The PDK used here is IHP SG13G2 with a modified .lib file: the timing, capacitance and power values were changed, while the .lef, .gds and wire RC files are unchanged. All results below are for the modified .lib, and differ from what the original PDK gives.

`src/rtl/ca_row_engine.sv`:
```
// ca_row_engine
//   Elementary (1-D, radius-1) cellular automaton renderer for the VGA
//   pixel-plot stage. On start it paints generation 0 on screen row 0, then
//   each following generation on the next row, one cell per clock. The
//   cell ring is toroidal: cell 0 and cell CELLS-1 are neighbours.
//
// Parameters
//   CELLS     cells per generation / screen width in pixels (<= 256)
//   ROWS      generations per frame / screen height in pixels (<= 128)
//
// Ports
//   CLOCK_50   in   system clock, rising edge
//   reset      in   synchronous active-high reset
//   load_seed  in   pulse: latch seed (ignored while busy)
//   seed       in   9-bit initial pattern, centred in the ring
//   load_rule  in   pulse: latch rule (ignored while busy)
//   rule       in   8-bit Wolfram rule number
//   start      in   pulse: begin a frame (ignored while busy)
//   x, y       out  pixel coordinate
//   colour     out  3'b111 live, 3'b000 dead
//   plot       out  framebuffer write strobe
//   busy       out  high while drawing
//   done       out  high after a completed frame until the next start/reset
module ca_row_engine #(
   parameter int unsigned CELLS = 160,
   parameter int unsigned ROWS  = 120
) (
   input  logic       CLOCK_50,
   input  logic       reset,
   input  logic       load_seed,
   input  logic [8:0] seed,
   input  logic       load_rule,
   input  logic [7:0] rule,
   input  logic       start,
   output logic [7:0] x,
   output logic [6:0] y,
   output logic [2:0] colour,
   output logic       plot,
   output logic       busy,
   output logic       done
);

   typedef enum logic [1:0] {
      IDLE = 2'd0,
      DRAW = 2'd1,
      NEXT = 2'd2,
      DONE = 2'd3
   } state_t;

   localparam logic [7:0]  X_LAST    = 8'(CELLS - 1);
   localparam logic [6:0]  Y_LAST    = 7'(ROWS - 1);
   localparam int unsigned SEED_BASE = CELLS / 2 - 4;

   state_t           state;
   state_t           state_nx;

   logic [8:0]       seed_r;
   logic [7:0]       rule_r;
   logic [CELLS-1:0] row;
   logic [7:0]       xc;
   logic [6:0]       yc;

   logic             accept;
   logic [8:0]       seed_use;
   logic [CELLS-1:0] row_seed;
   logic [CELLS-1:0] lft;
   logic [CELLS-1:0] rgt;
   logic [CELLS-1:0] row_next;

   // Loads and start are only honoured when not drawing.
   assign accept = (state == IDLE) || (state == DONE);

   // A seed loaded in the same cycle as start is used by that frame.
   assign seed_use = load_seed ? seed : seed_r;
   assign row_seed = {{(CELLS - 9){1'b0}}, seed_use} << SEED_BASE;

   // lft[i] = row[i-1], rgt[i] = row[i+1], both wrapping around the ring.
   assign lft = {row[CELLS-2:0], row[CELLS-1]};
   assign rgt = {row[0], row[CELLS-1:1]};

   always_comb begin
      row_next = '0;
      for (int unsigned i = 0; i < CELLS; i++) begin
         row_next[i] = rule_r[{lft[i], row[i], rgt[i]}];
      end
   end

   // ---------------------------------------------------------------- FSM
   always_ff @(posedge CLOCK_50) begin
      if (reset) begin
         state <= IDLE;
      end else begin
         state <= state_nx;
      end
   end

   always_comb begin
      state_nx = state;
      case (state)
         IDLE, DONE: begin
            if (start) begin
               state_nx = DRAW;
            end
         end
         DRAW: begin
            if (xc == X_LAST) begin
               state_nx = (yc == Y_LAST) ? DONE : NEXT;
            end
         end
         NEXT: begin
            state_nx = DRAW;
         end
         default: begin
            state_nx = IDLE;
         end
      endcase
   end

   // ------------------------------------------------------------ datapath
   always_ff @(posedge CLOCK_50) begin
      if (reset) begin
         seed_r <= 9'b000010000;
         rule_r <= 8'd30;
         row    <= '0;
         xc     <= '0;
         yc     <= '0;
      end else begin
         case (state)
            IDLE, DONE: begin
               if (load_seed) begin
                  seed_r <= seed;
               end
               if (load_rule) begin
                  rule_r <= rule;
               end
               if (start) begin
                  row <= row_seed;
                  xc  <= '0;
                  yc  <= '0;
               end
            end
            DRAW: begin
               xc <= xc + 8'd1;
            end
            NEXT: begin
               row <= row_next;
               yc  <= yc + 7'd1;
               xc  <= '0;
            end
            default: begin
               xc <= '0;
            end
         endcase
      end
   end

   // Outputs are a registered decode of the current state, so every
   // output (plot, busy, done) trails the state register by one clock.
   always_ff @(posedge CLOCK_50) begin
      if (reset) begin
         x      <= '0;
         y      <= '0;
         colour <= '0;
         plot   <= 1'b0;
         busy   <= 1'b0;
         done   <= 1'b0;
      end else begin
         plot   <= (state == DRAW);
         busy   <= (state == DRAW) || (state == NEXT);
         done   <= (state == DONE);
         colour <= 3'b000;
         if (state == DRAW) begin
            x      <= xc;
            y      <= yc;
            colour <= row[xc] ? 3'b111 : 3'b000;
         end
      end
   end

endmodule

```
`config.mk`:
```
export PLATFORM = ihp-sg13g2
export DESIGN_NAME = ca_row_engine
export DESIGN_NICKNAME = d
export VERILOG_FILES = /design/src/rtl/ca_row_engine.sv
export SDC_FILE = /design/constraint.sdc
export NUM_CORES = 1
export LEC_CHECK = 0
export ABC_AREA = 1
export BUFFER_PORTS_ARGS = -buffer_cell sg13g2_buf_2
export CAP_MARGIN = 20
export CORE_MARGIN = 20
export CORE_UTILIZATION = 45
export CTS_BUF_LIST = sg13g2_buf_8
export CTS_CLUSTER_DIAMETER = 50
export CTS_CLUSTER_SIZE = 4
export DETAILED_ROUTE_END_ITERATION = 7
export GPL_ROUTABILITY_DRIVEN = 0
export LIB_FILES = /design/modified/sg13g2_stdcell_typ_1p20V_25C.lib
export PLACE_DENSITY = 0.68
export SYNTH_ARGS = -nofsm -noshare
export SYNTH_HDL_FRONTEND = slang
export SYNTH_SLANG_ARGS = --single-unit
```
`constraint.sdc`:
```
create_clock -name CLOCK_50 -period 3 [get_ports CLOCK_50]
set_clock_uncertainty 0.2 [all_clocks]
set_input_delay 0.6 -clock CLOCK_50 [delete_from_list [all_inputs] [get_ports CLOCK_50]]
set_output_delay 0.6 -clock CLOCK_50 [all_outputs]
set_load 0.01 [all_outputs]
```
`ihp-sg13g2_excerpts/config.mk`:
```
# Excerpt of ihp-sg13g2/config.mk
# The design's config.mk overrides what is set with ?=.
export DONT_USE_CELLS += \
sg13g2_lgcp_1 \
sg13g2_sighold \
sg13g2_slgcp_1 \
sg13g2_dfrbp_2
export MIN_ROUTING_LAYER    ?= Metal2
export MAX_ROUTING_LAYER    ?= Metal5
```
`ihp-sg13g2_excerpts/tech.lef`:
```
# Excerpt of ihp-sg13g2/lef/sg13g2_tech.lef
LAYER Metal2
  TYPE ROUTING ;
  DIRECTION VERTICAL ;
  PITCH 0.48 ;
  WIDTH 0.20 ;
END Metal2
LAYER Metal3
  TYPE ROUTING ;
  DIRECTION HORIZONTAL ;
  PITCH 0.42 ;
  WIDTH 0.20 ;
END Metal3
LAYER Metal4
  TYPE ROUTING ;
  DIRECTION VERTICAL ;
  PITCH 0.48 ;
  WIDTH 0.20 ;
END Metal4
LAYER Metal5
  TYPE ROUTING ;
  DIRECTION HORIZONTAL ;
  PITCH 0.42 ;
  WIDTH 0.20 ;
END Metal5
# Excerpt of ihp-sg13g2/lef/sg13g2_stdcell.lef
SITE CoreSite
  CLASS CORE ;
  SIZE 0.48 BY 3.78 ;
END CoreSite
```
`ihp-sg13g2_excerpts/setRC.tcl`:
```
# Excerpt of ihp-sg13g2/setRC.tcl
# kohm/um and pF/um, for estimates until the routed wires are extracted.
set_layer_rc -layer Metal2 -resistance 2.53519E-03 -capacitance 1.69121E-04
set_layer_rc -layer Metal3 -resistance 1.54329E-03 -capacitance 1.82832E-04
set_layer_rc -layer Metal4 -resistance 6.31424E-04 -capacitance 1.66454E-04
set_layer_rc -layer Metal5 -resistance 6.84051E-04 -capacitance 8.57431E-05
set_wire_rc -signal -resistance 2.07259E-03 -capacitance 1.73072E-04
set_wire_rc -clock -resistance 2.48603E-03 -capacitance 1.44812E-04
```
`ihp-sg13g2_excerpts/modified/cells.lib`:
```
/* modified .lib: these are not the original PDK's values */
/* An excerpt, not the whole library; the values are the modified ones that the flow read. Cells:
   for some kinds of gate, the type with the most total area after synthesis of run 1. Some cells of
   the worst setup path after synthesis of run 1 are included. Delay tables are given for some arcs
   of that path, cut to the rows and columns near its slews and loads. Where several tables fit an
   arc's edges, the slowest sets its delay; tables that set no delay on this path are left out. The
   other tables are samples, cut to their first index points. Other cells, attributes and tables are
   omitted. */
/* /design/modified/sg13g2_stdcell_typ_1p20V_25C.lib (modified) */
library (sg13g2_stdcell_typ_1p20V_25C) {
  delay_model : table_lookup;
  capacitive_load_unit (1,pf);
  leakage_power_unit : "1pW";
  time_unit : "1ns";
  voltage_unit : "1V";
  nom_voltage : 1.2;
  power_lut_template (POWER_7x7ds1) {
    variable_1 : input_transition_time;
    variable_2 : total_output_net_capacitance;
  }
  lu_table_template (TIMING_DELAY_7x7ds1) {
    variable_1 : input_net_transition;
    variable_2 : total_output_net_capacitance;
  }
  power_lut_template (passive_POWER_7x1ds1) {
    variable_1 : input_transition_time;
  }
  cell (sg13g2_a21oi_1) {
    area : 9.072;
    cell_leakage_power : 50.3699;
    pin (Y) {
      direction : "output";
      function : "!((A1*A2)+B1)";
      max_capacitance : 0.3;
      timing () {
        related_pin : "A1";
        timing_sense : negative_unate;
        timing_type : combinational;
        cell_rise (TIMING_DELAY_7x7ds1) {
          index_1 ("0.0186, 0.0966");
          index_2 ("0.001, 0.0234, 0.039");
          values ( \
            "0.050663, 0.192999, 0.290235", \
            "0.0784596, 0.228055, 0.325749" \
          );
        }
      }
    }
    pin (A1) {
      direction : "input";
      capacitance : 0.00322489;
      rise_capacitance : 0.00319493;
      fall_capacitance : 0.00325485;
    }
    pin (A2) {
      direction : "input";
      capacitance : 0.00326295;
      rise_capacitance : 0.00331253;
      fall_capacitance : 0.00321338;
    }
    pin (B1) {
      direction : "input";
      capacitance : 0.00307977;
      rise_capacitance : 0.00315522;
      fall_capacitance : 0.00300434;
    }
  }
  cell (sg13g2_and2_1) {
    area : 9.072;
    cell_leakage_power : 104.584;
    pin (X) {
      direction : "output";
      function : "(A*B)";
      max_capacitance : 0.3;
      timing () {
        related_pin : "A";
        timing_sense : positive_unate;
        timing_type : combinational;
        cell_rise (TIMING_DELAY_7x7ds1) {
          index_1 ("0.0186, 0.0966");
          index_2 ("0.001, 0.0234");
          values ( \
            "0.0450823, 0.0918558", \
            "0.0669713, 0.114407" \
          );
        }
      }
    }
    pin (A) {
      direction : "input";
      capacitance : 0.00251713;
      rise_capacitance : 0.00251893;
      fall_capacitance : 0.00251533;
    }
    pin (B) {
      direction : "input";
      capacitance : 0.00251076;
      rise_capacitance : 0.0025636;
      fall_capacitance : 0.00245791;
    }
  }
  cell (sg13g2_buf_1) {
    area : 7.2576;
    cell_leakage_power : 69.4997;
    pin (X) {
      direction : "output";
      function : "A";
      max_capacitance : 0.3;
      timing () {
        related_pin : "A";
        timing_sense : positive_unate;
        timing_type : combinational;
        cell_fall (TIMING_DELAY_7x7ds1) {
          index_1 ("0.0186, 0.0966");
          index_2 ("0.0234, 0.039");
          values ( \
            "0.0895495, 0.118502", \
            "0.117973, 0.146981" \
          );
        }
      }
    }
    pin (A) {
      direction : "input";
      capacitance : 0.00289714;
      rise_capacitance : 0.00293469;
      fall_capacitance : 0.00285958;
    }
  }
  cell (sg13g2_dfrbpq_1) {
    area : 48.9888;
    cell_leakage_power : 423.728;
    pin (Q) {
      direction : "output";
      function : "IQ";
      max_capacitance : 0.3;
      timing () {
        related_pin : "CLK";
        timing_sense : non_unate;
        timing_type : rising_edge;
        cell_rise (TIMING_DELAY_7x7ds1) {
          index_1 ("0.0186, 0.0966");
          index_2 ("0.001, 0.0234");
          values ( \
            "0.109418, 0.155089", \
            "0.135718, 0.181791" \
          );
        }
      }
    }
    pin (CLK) {
      direction : "input";
      capacitance : 0.00357289;
      rise_capacitance : 0.00383046;
      fall_capacitance : 0.00327238;
      internal_power () {
        rise_power (passive_POWER_7x1ds1) {
          index_1 ("0.0186, 0.0966");
          values ( \
            "0.00972118, 0.00938124" \
          );
        }
      }
    }
    pin (D) {
      direction : "input";
      capacitance : 0.00183131;
      rise_capacitance : 0.00181829;
      fall_capacitance : 0.00184434;
    }
    pin (RESET_B) {
      direction : "input";
      capacitance : 0.00656179;
      rise_capacitance : 0.0065746;
      fall_capacitance : 0.00655111;
    }
    ff (IQ,IQN) {
      clear : "RESET_B'";
      clocked_on : "CLK";
      next_state : "D";
    }
  }
  cell (sg13g2_inv_1) {
    area : 5.4432;
    cell_leakage_power : 56.0728;
    pin (Y) {
      direction : "output";
      function : "!(A)";
      max_capacitance : 0.3;
      timing () {
        related_pin : "A";
        timing_sense : negative_unate;
        timing_type : combinational;
        cell_rise (TIMING_DELAY_7x7ds1) {
          index_1 ("0.0186, 0.0966");
          index_2 ("0.001, 0.0234, 0.039");
          values ( \
            "0.0230325, 0.0950845, 0.143513", \
            "0.0446134, 0.142664, 0.193023" \
          );
        }
      }
    }
    pin (A) {
      direction : "input";
      capacitance : 0.00260938;
      rise_capacitance : 0.00265647;
      fall_capacitance : 0.0025623;
    }
  }
  cell (sg13g2_mux2_1) {
    area : 18.144;
    cell_leakage_power : 199.535;
    pin (X) {
      direction : "output";
      function : "(!S*A0)+(S*A1)";
      max_capacitance : 0.3;
      timing () {
        related_pin : "A0";
        timing_sense : positive_unate;
        timing_type : combinational;
        cell_rise (TIMING_DELAY_7x7ds1) {
          index_1 ("0.0186, 0.0966, 0.174");
          index_2 ("0.001, 0.0234");
          values ( \
            "0.0458799, 0.0868911", \
            "0.0665036, 0.107708", \
            "0.0805379, 0.122261" \
          );
        }
      }
    }
    pin (A0) {
      direction : "input";
      capacitance : 0.00372594;
      rise_capacitance : 0.00378283;
      fall_capacitance : 0.00366903;
    }
    pin (A1) {
      direction : "input";
      capacitance : 0.00386538;
      rise_capacitance : 0.00392205;
      fall_capacitance : 0.00380871;
    }
    pin (S) {
      direction : "input";
      capacitance : 0.00676742;
      rise_capacitance : 0.00682943;
      fall_capacitance : 0.0067054;
    }
  }
  cell (sg13g2_nand2_1) {
    area : 7.2576;
    cell_leakage_power : 53.6221;
    pin (Y) {
      direction : "output";
      function : "!(A*B)";
      max_capacitance : 0.3;
      timing () {
        related_pin : "A";
        timing_sense : negative_unate;
        timing_type : combinational;
        cell_rise (TIMING_DELAY_7x7ds1) {
          index_1 ("0.0186, 0.0966, 0.174");
          index_2 ("0.001, 0.0234, 0.039");
          values ( \
            "0.0197647, 0.0755685, 0.113184", \
            "0.0380239, 0.112676, 0.151633", \
            "0.047136, 0.142078, 0.185688" \
          );
        }
      }
    }
    pin (A) {
      direction : "input";
      capacitance : 0.00363627;
      rise_capacitance : 0.00368883;
      fall_capacitance : 0.00358372;
    }
    pin (B) {
      direction : "input";
      capacitance : 0.00375243;
      rise_capacitance : 0.003901;
      fall_capacitance : 0.00360385;
    }
  }
  cell (sg13g2_nor2_1) {
    area : 7.2576;
    cell_leakage_power : 37.3156;
    pin (Y) {
      direction : "output";
      function : "!(A+B)";
      max_capacitance : 0.3;
      internal_power () {
        related_pin : "B";
        rise_power (POWER_7x7ds1) {
          index_1 ("0.0186, 0.0966, 0.174");
          index_2 ("0.001, 0.0234, 0.039");
          values ( \
            "0.00193233, 0.00229375, 0.00229592", \
            "0.00186016, 0.00207464, 0.00210536", \
            "0.00199346, 0.0020555, 0.00207197" \
          );
        }
      }
    }
    pin (A) {
      direction : "input";
      capacitance : 0.00377044;
      rise_capacitance : 0.0037351;
      fall_capacitance : 0.00380578;
    }
    pin (B) {
      direction : "input";
      capacitance : 0.00361963;
      rise_capacitance : 0.00371103;
      fall_capacitance : 0.00352822;
    }
  }
  cell (sg13g2_nor3_1) {
    area : 9.072;
    pin (Y) {
      direction : "output";
      function : "!(A+B+C)";
      max_capacitance : 0.3;
      timing () {
        related_pin : "B";
        timing_sense : negative_unate;
        timing_type : combinational;
        cell_rise (TIMING_DELAY_7x7ds1) {
          index_1 ("0.0186, 0.0966");
          index_2 ("0.001, 0.0234");
          values ( \
            "0.057063, 0.216132", \
            "0.0771863, 0.239115" \
          );
        }
      }
    }
    pin (A) {
      direction : "input";
      capacitance : 0.00373362;
      rise_capacitance : 0.00368296;
      fall_capacitance : 0.00378426;
    }
    pin (B) {
      direction : "input";
      capacitance : 0.0037476;
      rise_capacitance : 0.00373569;
      fall_capacitance : 0.00375953;
    }
    pin (C) {
      direction : "input";
      capacitance : 0.00359446;
      rise_capacitance : 0.00369046;
      fall_capacitance : 0.00349846;
    }
  }
  cell (sg13g2_o21ai_1) {
    area : 9.072;
    cell_leakage_power : 83.5824;
    pin (Y) {
      direction : "output";
      function : "!((A1+A2)*B1)";
      max_capacitance : 0.3;
      timing () {
        related_pin : "B1";
        timing_sense : negative_unate;
        timing_type : combinational;
        when : "(!A1 * A2)";
        cell_rise (TIMING_DELAY_7x7ds1) {
          index_1 ("0.0186, 0.0966");
          index_2 ("0.001, 0.0234, 0.039");
          values ( \
            "0.0172995, 0.0685496, 0.10306", \
            "0.0329947, 0.097189, 0.132449" \
          );
        }
        cell_fall (TIMING_DELAY_7x7ds1) {
          index_1 ("0.0966, 0.174");
          index_2 ("0.001, 0.0234");
          values ( \
            "0.0338703, 0.108837", \
            "0.0411553, 0.131114" \
          );
        }
      }
      internal_power () {
        related_pin : "B1";
        rise_power (POWER_7x7ds1) {
          index_1 ("0.0186, 0.0966");
          index_2 ("0.001, 0.0234");
          values ( \
            "0.00131187, 0.00170969", \
            "0.00119306, 0.00152686" \
          );
        }
      }
    }
    pin (A1) {
      direction : "input";
      capacitance : 0.00397843;
      rise_capacitance : 0.00408773;
      fall_capacitance : 0.00386913;
    }
    pin (A2) {
      direction : "input";
      capacitance : 0.00394191;
      rise_capacitance : 0.0041625;
      fall_capacitance : 0.00372132;
    }
    pin (B1) {
      direction : "input";
      capacitance : 0.00378736;
      rise_capacitance : 0.00389355;
      fall_capacitance : 0.00368118;
    }
  }
  cell (sg13g2_tiehi) {
    area : 7.2576;
    cell_leakage_power : 45.8722;
    pin (L_HI) {
      direction : "output";
      function : "1";
    }
  }
  cell (sg13g2_xnor2_1) {
    area : 14.5152;
    cell_leakage_power : 153.866;
    pin (Y) {
      direction : "output";
      function : "!(A^B)";
      max_capacitance : 0.3;
      timing () {
        related_pin : "A";
        timing_sense : non_unate;
        timing_type : combinational;
        cell_rise (TIMING_DELAY_7x7ds1) {
          index_1 ("0.0186, 0.0966, 0.174");
          index_2 ("0.001, 0.0234");
          values ( \
            "0.0505884, 0.173366", \
            "0.0762022, 0.203282", \
            "0.0921139, 0.229121" \
          );
        }
      }
    }
    pin (A) {
      direction : "input";
      capacitance : 0.00685858;
      rise_capacitance : 0.00689908;
      fall_capacitance : 0.00681809;
    }
    pin (B) {
      direction : "input";
      capacitance : 0.00620774;
      rise_capacitance : 0.00623372;
      fall_capacitance : 0.00618175;
    }
  }
}
```
(results with the modified .lib)
## Cells and area after synthesis of run 1, for the excerpt's cell types

Cells by type:

| cell | number | total area (µm²) |
|---|---|---|
| dfrbpq_1 | 213 | 10434.6 |
| o21ai_1 | 673 | 6105.5 |
| nor2_1 | 591 | 4289.2 |
| a21oi_1 | 416 | 3774.0 |
| nand2_1 | 335 | 2431.3 |
| buf_1 | 282 | 2046.6 |
| nor3_1 | 162 | 1469.7 |
| inv_1 | 222 | 1208.4 |
| and2_1 | 15 | 136.1 |
| mux2_1 | 5 | 90.7 |
| xnor2_1 | 1 | 14.5 |
| tiehi | 1 | 7.3 |
| other types (19) | 382 | 4234.2 |
| all cells | 3298 | 36242.0 |

## Worst setup path after synthesis of run 1, arc by arc

OpenSTA, ideal clock, no wires.

- Kind: input port to flip-flop
- Arrival at the input port: 0.6000 ns

Arc by arc:

| cell | pins | edge in and out | input slew (ns) | fanout | load capacitance (pF) | cell delay (ns) | arrival at the output (ns) |
|---|---|---|---|---|---|---|---|
| buf_1 | A -> X | fall -> fall | 0.0000 | 8 | 0.0288 | 0.0928 | 0.6928 |
| nor3_1 | B -> Y | fall -> rise | 0.0795 | 1 | 0.0029 | 0.0867 | 0.7795 |
| buf_1 | A -> X | rise -> rise | 0.0656 | 9 | 0.0264 | 0.1197 | 0.8992 |
| buf_1 | A -> X | rise -> rise | 0.0963 | 10 | 0.0365 | 0.1542 | 1.0534 |
| buf_1 | A -> X | rise -> rise | 0.1300 | 10 | 0.0389 | 0.1676 | 1.2210 |
| o21ai_1 | B1 -> Y | rise -> fall | 0.1384 | 1 | 0.0037 | 0.0477 | 1.2688 |
| o21ai_1 | B1 -> Y | fall -> rise | 0.0362 | 1 | 0.0018 | 0.0228 | 1.2916 |

- Arrival: 1.2916 ns
- Data required time: 2.7138 ns
- Path slack: 1.4223 ns

(results with the modified .lib)
==> qor.txt, run 1 <==
outcome = finished, violations left
failing checks = fanout limit
Critical R2R Launch = xc[0]$_SDFFE_PP0P_
Die Ht = 324 µm
proportion of layout cells with a drive suffix above 1 = 3.98%
dpl cells = 3,568
drc violations = 0
initial core utilization = 45.8%
final period utilization = 68.6%
worst slew pin tran = 0.628 ns
# port buffers = 42
Post-CTS Resized = 0
TAP cells = 0
Crit Path Max Fanout = 7
Die X = 324 µm
TritonCTS clock tree = done
worst skew pair latency = 0.31 ns
FILL cells = 4,994
CTS Root Cell = buf_8
Critical Path RT = 3.02 ns
Synth Cell Area = 36,200 µm²
reg2reg setup slack = 0.94 ns
commonest cells after routing, fill and taps aside = 673 x o21ai_1, 591 x nor2_1, 416 x a21oi_1, 354 x buf_1, 335 x nand2_1
ANT nets after route = 0
Synth Area per Inst = 11.0 µm²
Worst Setup End Kind = flop
clk buf depth = 3
# Max-Cap Violations = 0
most common cell after layout, fill and taps aside = o21ai_1
Syn Inst Count = 3,298
CP arrival = 2.08 ns
Worst Hold End = yc[3]$_SDFFE_PP0P_
CP Class = flop to flop
Multi-input gate area = 21,900 µm²
crit path launch type = flop
vias in the first global route = 22,775
r2r endpoint = colour[1]$_SDFF_PP0_
first-pass GRT wire length = 158,000 µm
Slew Limit Fails = 0
number of H-tree levels = 4
DR vias/cell = 6.79
area grow syn2layout = 10.7%
hold_buf cts = 0
Synth top area share = 28.8%
fin nets = 3,669
relative slew slack = 75.0%
minimum clock period = 2.06 ns
endpoints failing hold = 0
iteration count of the initial detailed-routing pass = 5
Hold Path Origin = yc[3]$_SDFFE_PP0P_
Core ar. = 79,200 µm²
largest net degree at the start of global routing = 17
LEAKAGE = 1940 nW
clock-pin slew on the worst setup and hold paths = 0.02 ns
die area = 105,000 µm²
final setup fails = 0
FP Rows = 74
PD cells = 207 nW/µm²
worst slack, placed = 0.759 ns
Post-Route WL = 103,000 µm
design area = 40,100 µm²
Final TNS setup = 0 ns
DRT iter0 DRCs = 2,027
area of placed instances = 38,100 µm²
Hold Path Depth = 2
Antenna Cells = 0
Top Ports = 43
Register Area = 10,400 µm²
max-fanout violation count = 1
setup bufs post-CTS = 0
Distinct cells, synth = 31
register area share after synthesis = 28.8%
Synth Warn # = 1
R2R depth = 14
Power, Total = 8.32 mW
Yosys reg bits = 213
Num CTS Buffers = 77
Core Util, Final = 50.7%
peak supply drop = 6.17 mV
GRT Util Overall = 12.6%
clk sink count = 213
initial antenna violation count = 0
Overflow after GRT = 0
hpwl dp = 77,200 µm
synth top area cells = dfrbpq_1 29%, o21ai_1 17%, nor2_1 12%
Fin Hold WS = 0.0246 ns
worst hold path class = flop to flop
RSZ-0062 raised after global routing = false
worst setup margin = 0.941 ns
routed via count = 24,929
Fmax achieved = 486 MHz
largest area contributor in the synthesized netlist = dfrbpq_1
WL per Instance = 28.1 µm
Post-Layout Cell Count = 3,670
## critical path, cell delays in order (launching register included)
cell and delay [ns]:
dfrbpq_1 0.16, buf_1 0.18, nand2_1 0.32, inv_1 0.46, o21ai_1 0.07, nor2b_1 0.06
nor2_1 0.03, nand2_1 0.06, o21ai_1 0.06, nor2b_1 0.10, nor2_1 0.04, nand2_1 0.03
nor2b_1 0.10, nor2b_1 0.06, nor2b_1 0.04
## area by class of cell
cell class	instances	share of cell area [%]
multi-input cells	2516	54.5
flip-flops and latches	213	26.0
repair buffers	396	7.35
clock buffers	81	4.76
tie cells	213	3.85
inverters	230	3.19
clock inverters	21	0.312
## power breakdown
group | switching, mW | internal [mW]
Combinational | 0.929 | 0.369
Sequential | 0.0630 | 3.47
Clock | 1.28 | 2.20
Total | 2.27 | 6.04
## synth_stat cells
library cell	instances
a21o_1	29
a21oi_1	416
a221oi_1	73
a22oi_1	64
and2_1	15
and3_1	2
buf_1	282
buf_2	42
buf_4	13
buf_8	1
dfrbpq_1	213
inv_1	222
inv_2	6
inv_4	1
inv_8	1
mux2_1	5
nand2_1	335
nand2_2	2
nand2b_1	11
nand3_1	95
nand3b_1	8
nand4_1	2
nor2_1	591
nor2_2	6
nor2b_1	22
nor3_1	162
nor3_2	1
nor4_1	3
o21ai_1	673
tiehi	1
xnor2_1	1
## registers in the layout (all words and copies together) (netlist names)
signal  cells
xc          8
y           7
colour      1
x           8
seed_r      9
rule_r      8
state       2
done        1
busy        1
row       160
yc          7
plot        1
## routing by layer
layer	wire length, µm	up-vias	part of all wire [%]	global-route usage (%)
Metal5	384	-	0.37	0.0560
Metal4	8970	42	8.7	0.621
Metal3	46700	1518	45	20.8
Metal2	47100	11458	46	30.0
Metal1	-	11911	-	-
## worst max path at each step
stage | start | endpoint | slack [ns] | cells after the start
floorplan | reset | row[143]$_SDFFE_PP0P_ | 1.42 | 7
global placement | start | row[159]$_SDFFE_PP0P_ | 0.81 | 11
detailed placement | start | row[30]$_SDFFE_PP0P_ | 0.76 | 11
CTS | state[0]$_SDFFE_PP0P_ | row[30]$_SDFFE_PP0P_ | 0.91 | 14
global route | state[0]$_SDFFE_PP0P_ | row[30]$_SDFFE_PP0P_ | 0.73 | 14
finish | xc[0]$_SDFFE_PP0P_ | colour[1]$_SDFF_PP0_ | 0.94 | 14
## cells by family (layout without fill, tap and decap cells)
logic type,Yosys count,in the layout,share of synthesized area (%)
XOR/XNOR,1,1,0.0401
AO/OA/AOI/OAI,1255,1255,33.1
buffers and inverters,568,728,10.8
other,1,213,0.0200
flip-flops,213,213,28.8
multiplexers,5,5,0.250
AND/OR/NAND/NOR,1255,1255,27.0
Power figures use the tool's default switching activity.
==> inputs of run 2 (changes only) <==
--- a/config.mk
+++ b/config.mk
@@ -16,7 +16,7 @@
 export DETAILED_ROUTE_END_ITERATION = 7
 export GPL_ROUTABILITY_DRIVEN = 0
 export LIB_FILES = /design/modified/sg13g2_stdcell_typ_1p20V_25C.lib
-export PLACE_DENSITY = 0.68
+export PLACE_DENSITY = 0.7
 export SYNTH_ARGS = -nofsm -noshare
 export SYNTH_HDL_FRONTEND = slang
 export SYNTH_SLANG_ARGS = --single-unit
==> constraint.sdc (replaced) <==
create_clock -name CLOCK_50 -period 1.7 [get_ports CLOCK_50]
set_clock_uncertainty 0.2 [all_clocks]
set_input_delay 0.34 -clock CLOCK_50 [delete_from_list [all_inputs] [get_ports CLOCK_50]]
set_output_delay 0.34 -clock CLOCK_50 [all_outputs]
set_load 0.01 [all_outputs]
(results with the modified .lib)
==> qor.txt, run 2 (same netlist as run 1, synthesis figures left out) <==
worst skew pair latency = 0.30 ns (was 0.31 ns)
CTS Root Cell = buf_8 (unchanged)
WL per Instance = 28.0 µm (was 28.1 µm)
outcome = finished, violations left (unchanged)
Overflow after GRT = 0 (unchanged)
Largest regs = row: 160 flops, seed_r: 9 flops (unchanged)
most common cell after layout, fill and taps aside = o21ai_1 (unchanged)
die area = 105,000 µm² (unchanged)
failing checks = fanout limit (unchanged)
PD cells = 360 nW/µm² (was 207 nW/µm²)
clk buf depth = 3 (unchanged)
CP arrival = 1.59 ns (was 2.08 ns)
CP Class = flop to flop (unchanged)
iteration count of the initial detailed-routing pass = 5 (unchanged)
Hold Path Depth = 2 (unchanged)
first-pass GRT wire length = 159,000 µm (was 158,000 µm)
# port buffers = 42 (unchanged)
Fmax achieved = 633 MHz (was 486 MHz)
fin nets = 3,757 (was 3,669)
Final TNS setup = 0 ns (unchanged)
drc violations = 0 (unchanged)
Power, Total = 14.8 mW (was 8.32 mW)
Slew Limit Fails = 0 (unchanged)
hpwl dp = 79,700 µm (was 77,200 µm)
minimum clock period = 1.58 ns (was 2.06 ns)
FP Rows = 74 (unchanged)
clk sink count = 213 (unchanged)
Post-Route WL = 105,000 µm (was 103,000 µm)
RSZ-0062 raised after global routing = false (unchanged)
Die X = 324 µm (unchanged)
number of H-tree levels = 4 (unchanged)
relative slew slack = 84.4% (was 75.0%)
commonest cells after routing, fill and taps aside = 673 x o21ai_1, 591 x nor2_1, 416 x a21oi_1, 344 x buf_1, 335 x nand2_1 (was 673 x o21ai_1, 591 x nor2_1, 416 x a21oi_1, 354 x buf_1, 335 x nand2_1)
crit path launch type = flop (unchanged)
Top Ports = 43 (unchanged)
TAP cells = 0 (unchanged)
area grow syn2layout = 13.8% (was 10.7%)
R2R depth = 12 (was 14)
final period utilization = 92.9% (was 68.6%)
Fin Hold WS = 0.0221 ns (was 0.0246 ns)
ANT nets after route = 0 (unchanged)
Worst Setup End Kind = flop (unchanged)
worst setup margin = 0.120 ns (was 0.941 ns)
FILL cells = 4,989 (was 4,994)
Num CTS Buffers = 79 (was 77)
TritonCTS clock tree = done (unchanged)
peak supply drop = 15.7 mV (was 6.17 mV)
Critical Path RT = 1.71 ns (was 3.02 ns)
# Max-Cap Violations = 0 (unchanged)
worst hold path class = flop to flop (unchanged)
max-fanout violation count = 1 (unchanged)
worst slew pin tran = 0.392 ns (was 0.628 ns)
routed via count = 24,771 (was 24,929)
GRT Util Overall = 12.9% (was 12.6%)
worst slack, placed = 0.0351 ns (was 0.759 ns)
max reg flops = 160 (unchanged)
LEAKAGE = 1890 nW (was 1940 nW)
Crit Path Max Fanout = 7 (unchanged)
initial antenna violation count = 0 (unchanged)
endpoints failing hold = 0 (unchanged)
DRT iter0 DRCs = 1,792 (was 2,027)
Core ar. = 79,200 µm² (unchanged)
clock-pin slew on the worst setup and hold paths = 0.02 ns (about the same)
most flop-heavy register = row (unchanged)
proportion of layout cells with a drive suffix above 1 = 6.28% (was 3.98%)
DR vias/cell = 6.60 (was 6.79)
initial core utilization = 45.8% (unchanged)
design area = 41,300 µm² (was 40,100 µm²)
Antenna Cells = 0 (unchanged)
Die Ht = 324 µm (unchanged)
final setup fails = 0 (unchanged)
area of placed instances = 39,100 µm² (was 38,100 µm²)
largest net degree at the start of global routing = 17 (unchanged)
vias in the first global route = 23,003 (was 22,775)
[run 2: final cells by class]
cell class	count	area [µm²]	area share [%]
clock inverters	20	122	0.295
clock buffers	81	1910	4.63
tie cells	213	1550	3.75
repair buffers	482	4070	9.87
flip-flops and latches	213	10400	25.3
multi-input cells	2516	21900	53.0
inverters	230	1280	3.11
[run 2: through the flow]
step / std cells / utilization [%]
finish: 3755 / 52.1
global route: 3755 / 52.1
CTS: 3755 / 52.1
detailed placement: 3646 / 49.3
global placement: 3646 / 49.3
floorplan: 3510 / -
[run 2: worst paths after layout]
| check | startpoint | to | slack (ns) |
|---|---|---|---|
| worst max register to register | xc[1]$_SDFFE_PP0P_ | colour[1]$_SDFF_PP0_ | 0.12 |
| worst min-delay path | yc[5]$_SDFFE_PP0P_ | yc[5]$_SDFFE_PP0P_ | 0.02 |
| worst min register to register | yc[5]$_SDFFE_PP0P_ | yc[5]$_SDFFE_PP0P_ | 0.02 |
| worst max-delay path | xc[1]$_SDFFE_PP0P_ | colour[1]$_SDFF_PP0_ | 0.12 |
[run 2: repair_timing]
action                     in CTS  in global routing
setup endpoints to repair       0                  2
hold buffers                    8                  0
setup buffers                   0                  0
hold endpoints to repair        8                  0
resized for setup               0                  2
[run 2: power by group]
part / internal [mW] / total [mW] / switching (mW)
sequential: 6.13 / 6.25 / 0.121
clock: 3.88 / 6.15 / 2.27
combinational: 0.782 / 2.45 / 1.67
[run 2: per-layer routing]
metal | track usage [%] | wire (µm) | vias to the layer above
Metal5 | 0.0264 | 144 | -
Metal4 | 0.519 | 8940 | 26
Metal3 | 21.9 | 49100 | 1297
Metal2 | 30.1 | 47000 | 11365
Metal1 | - | - | 12083
[run 2: critical path, stage by stage, from the launching register on]
cell and delay [ns]:
dfrbpq_1 0.20, nand2_1 0.30, inv_2 0.26, o21ai_1 0.06
nor2b_1 0.05, nor2_1 0.04, nand3_1 0.05, nor2b_1 0.11
nor2_1 0.04, nand2_1 0.03, nor2b_1 0.08, nor2b_1 0.03
nor2b_1 0.05
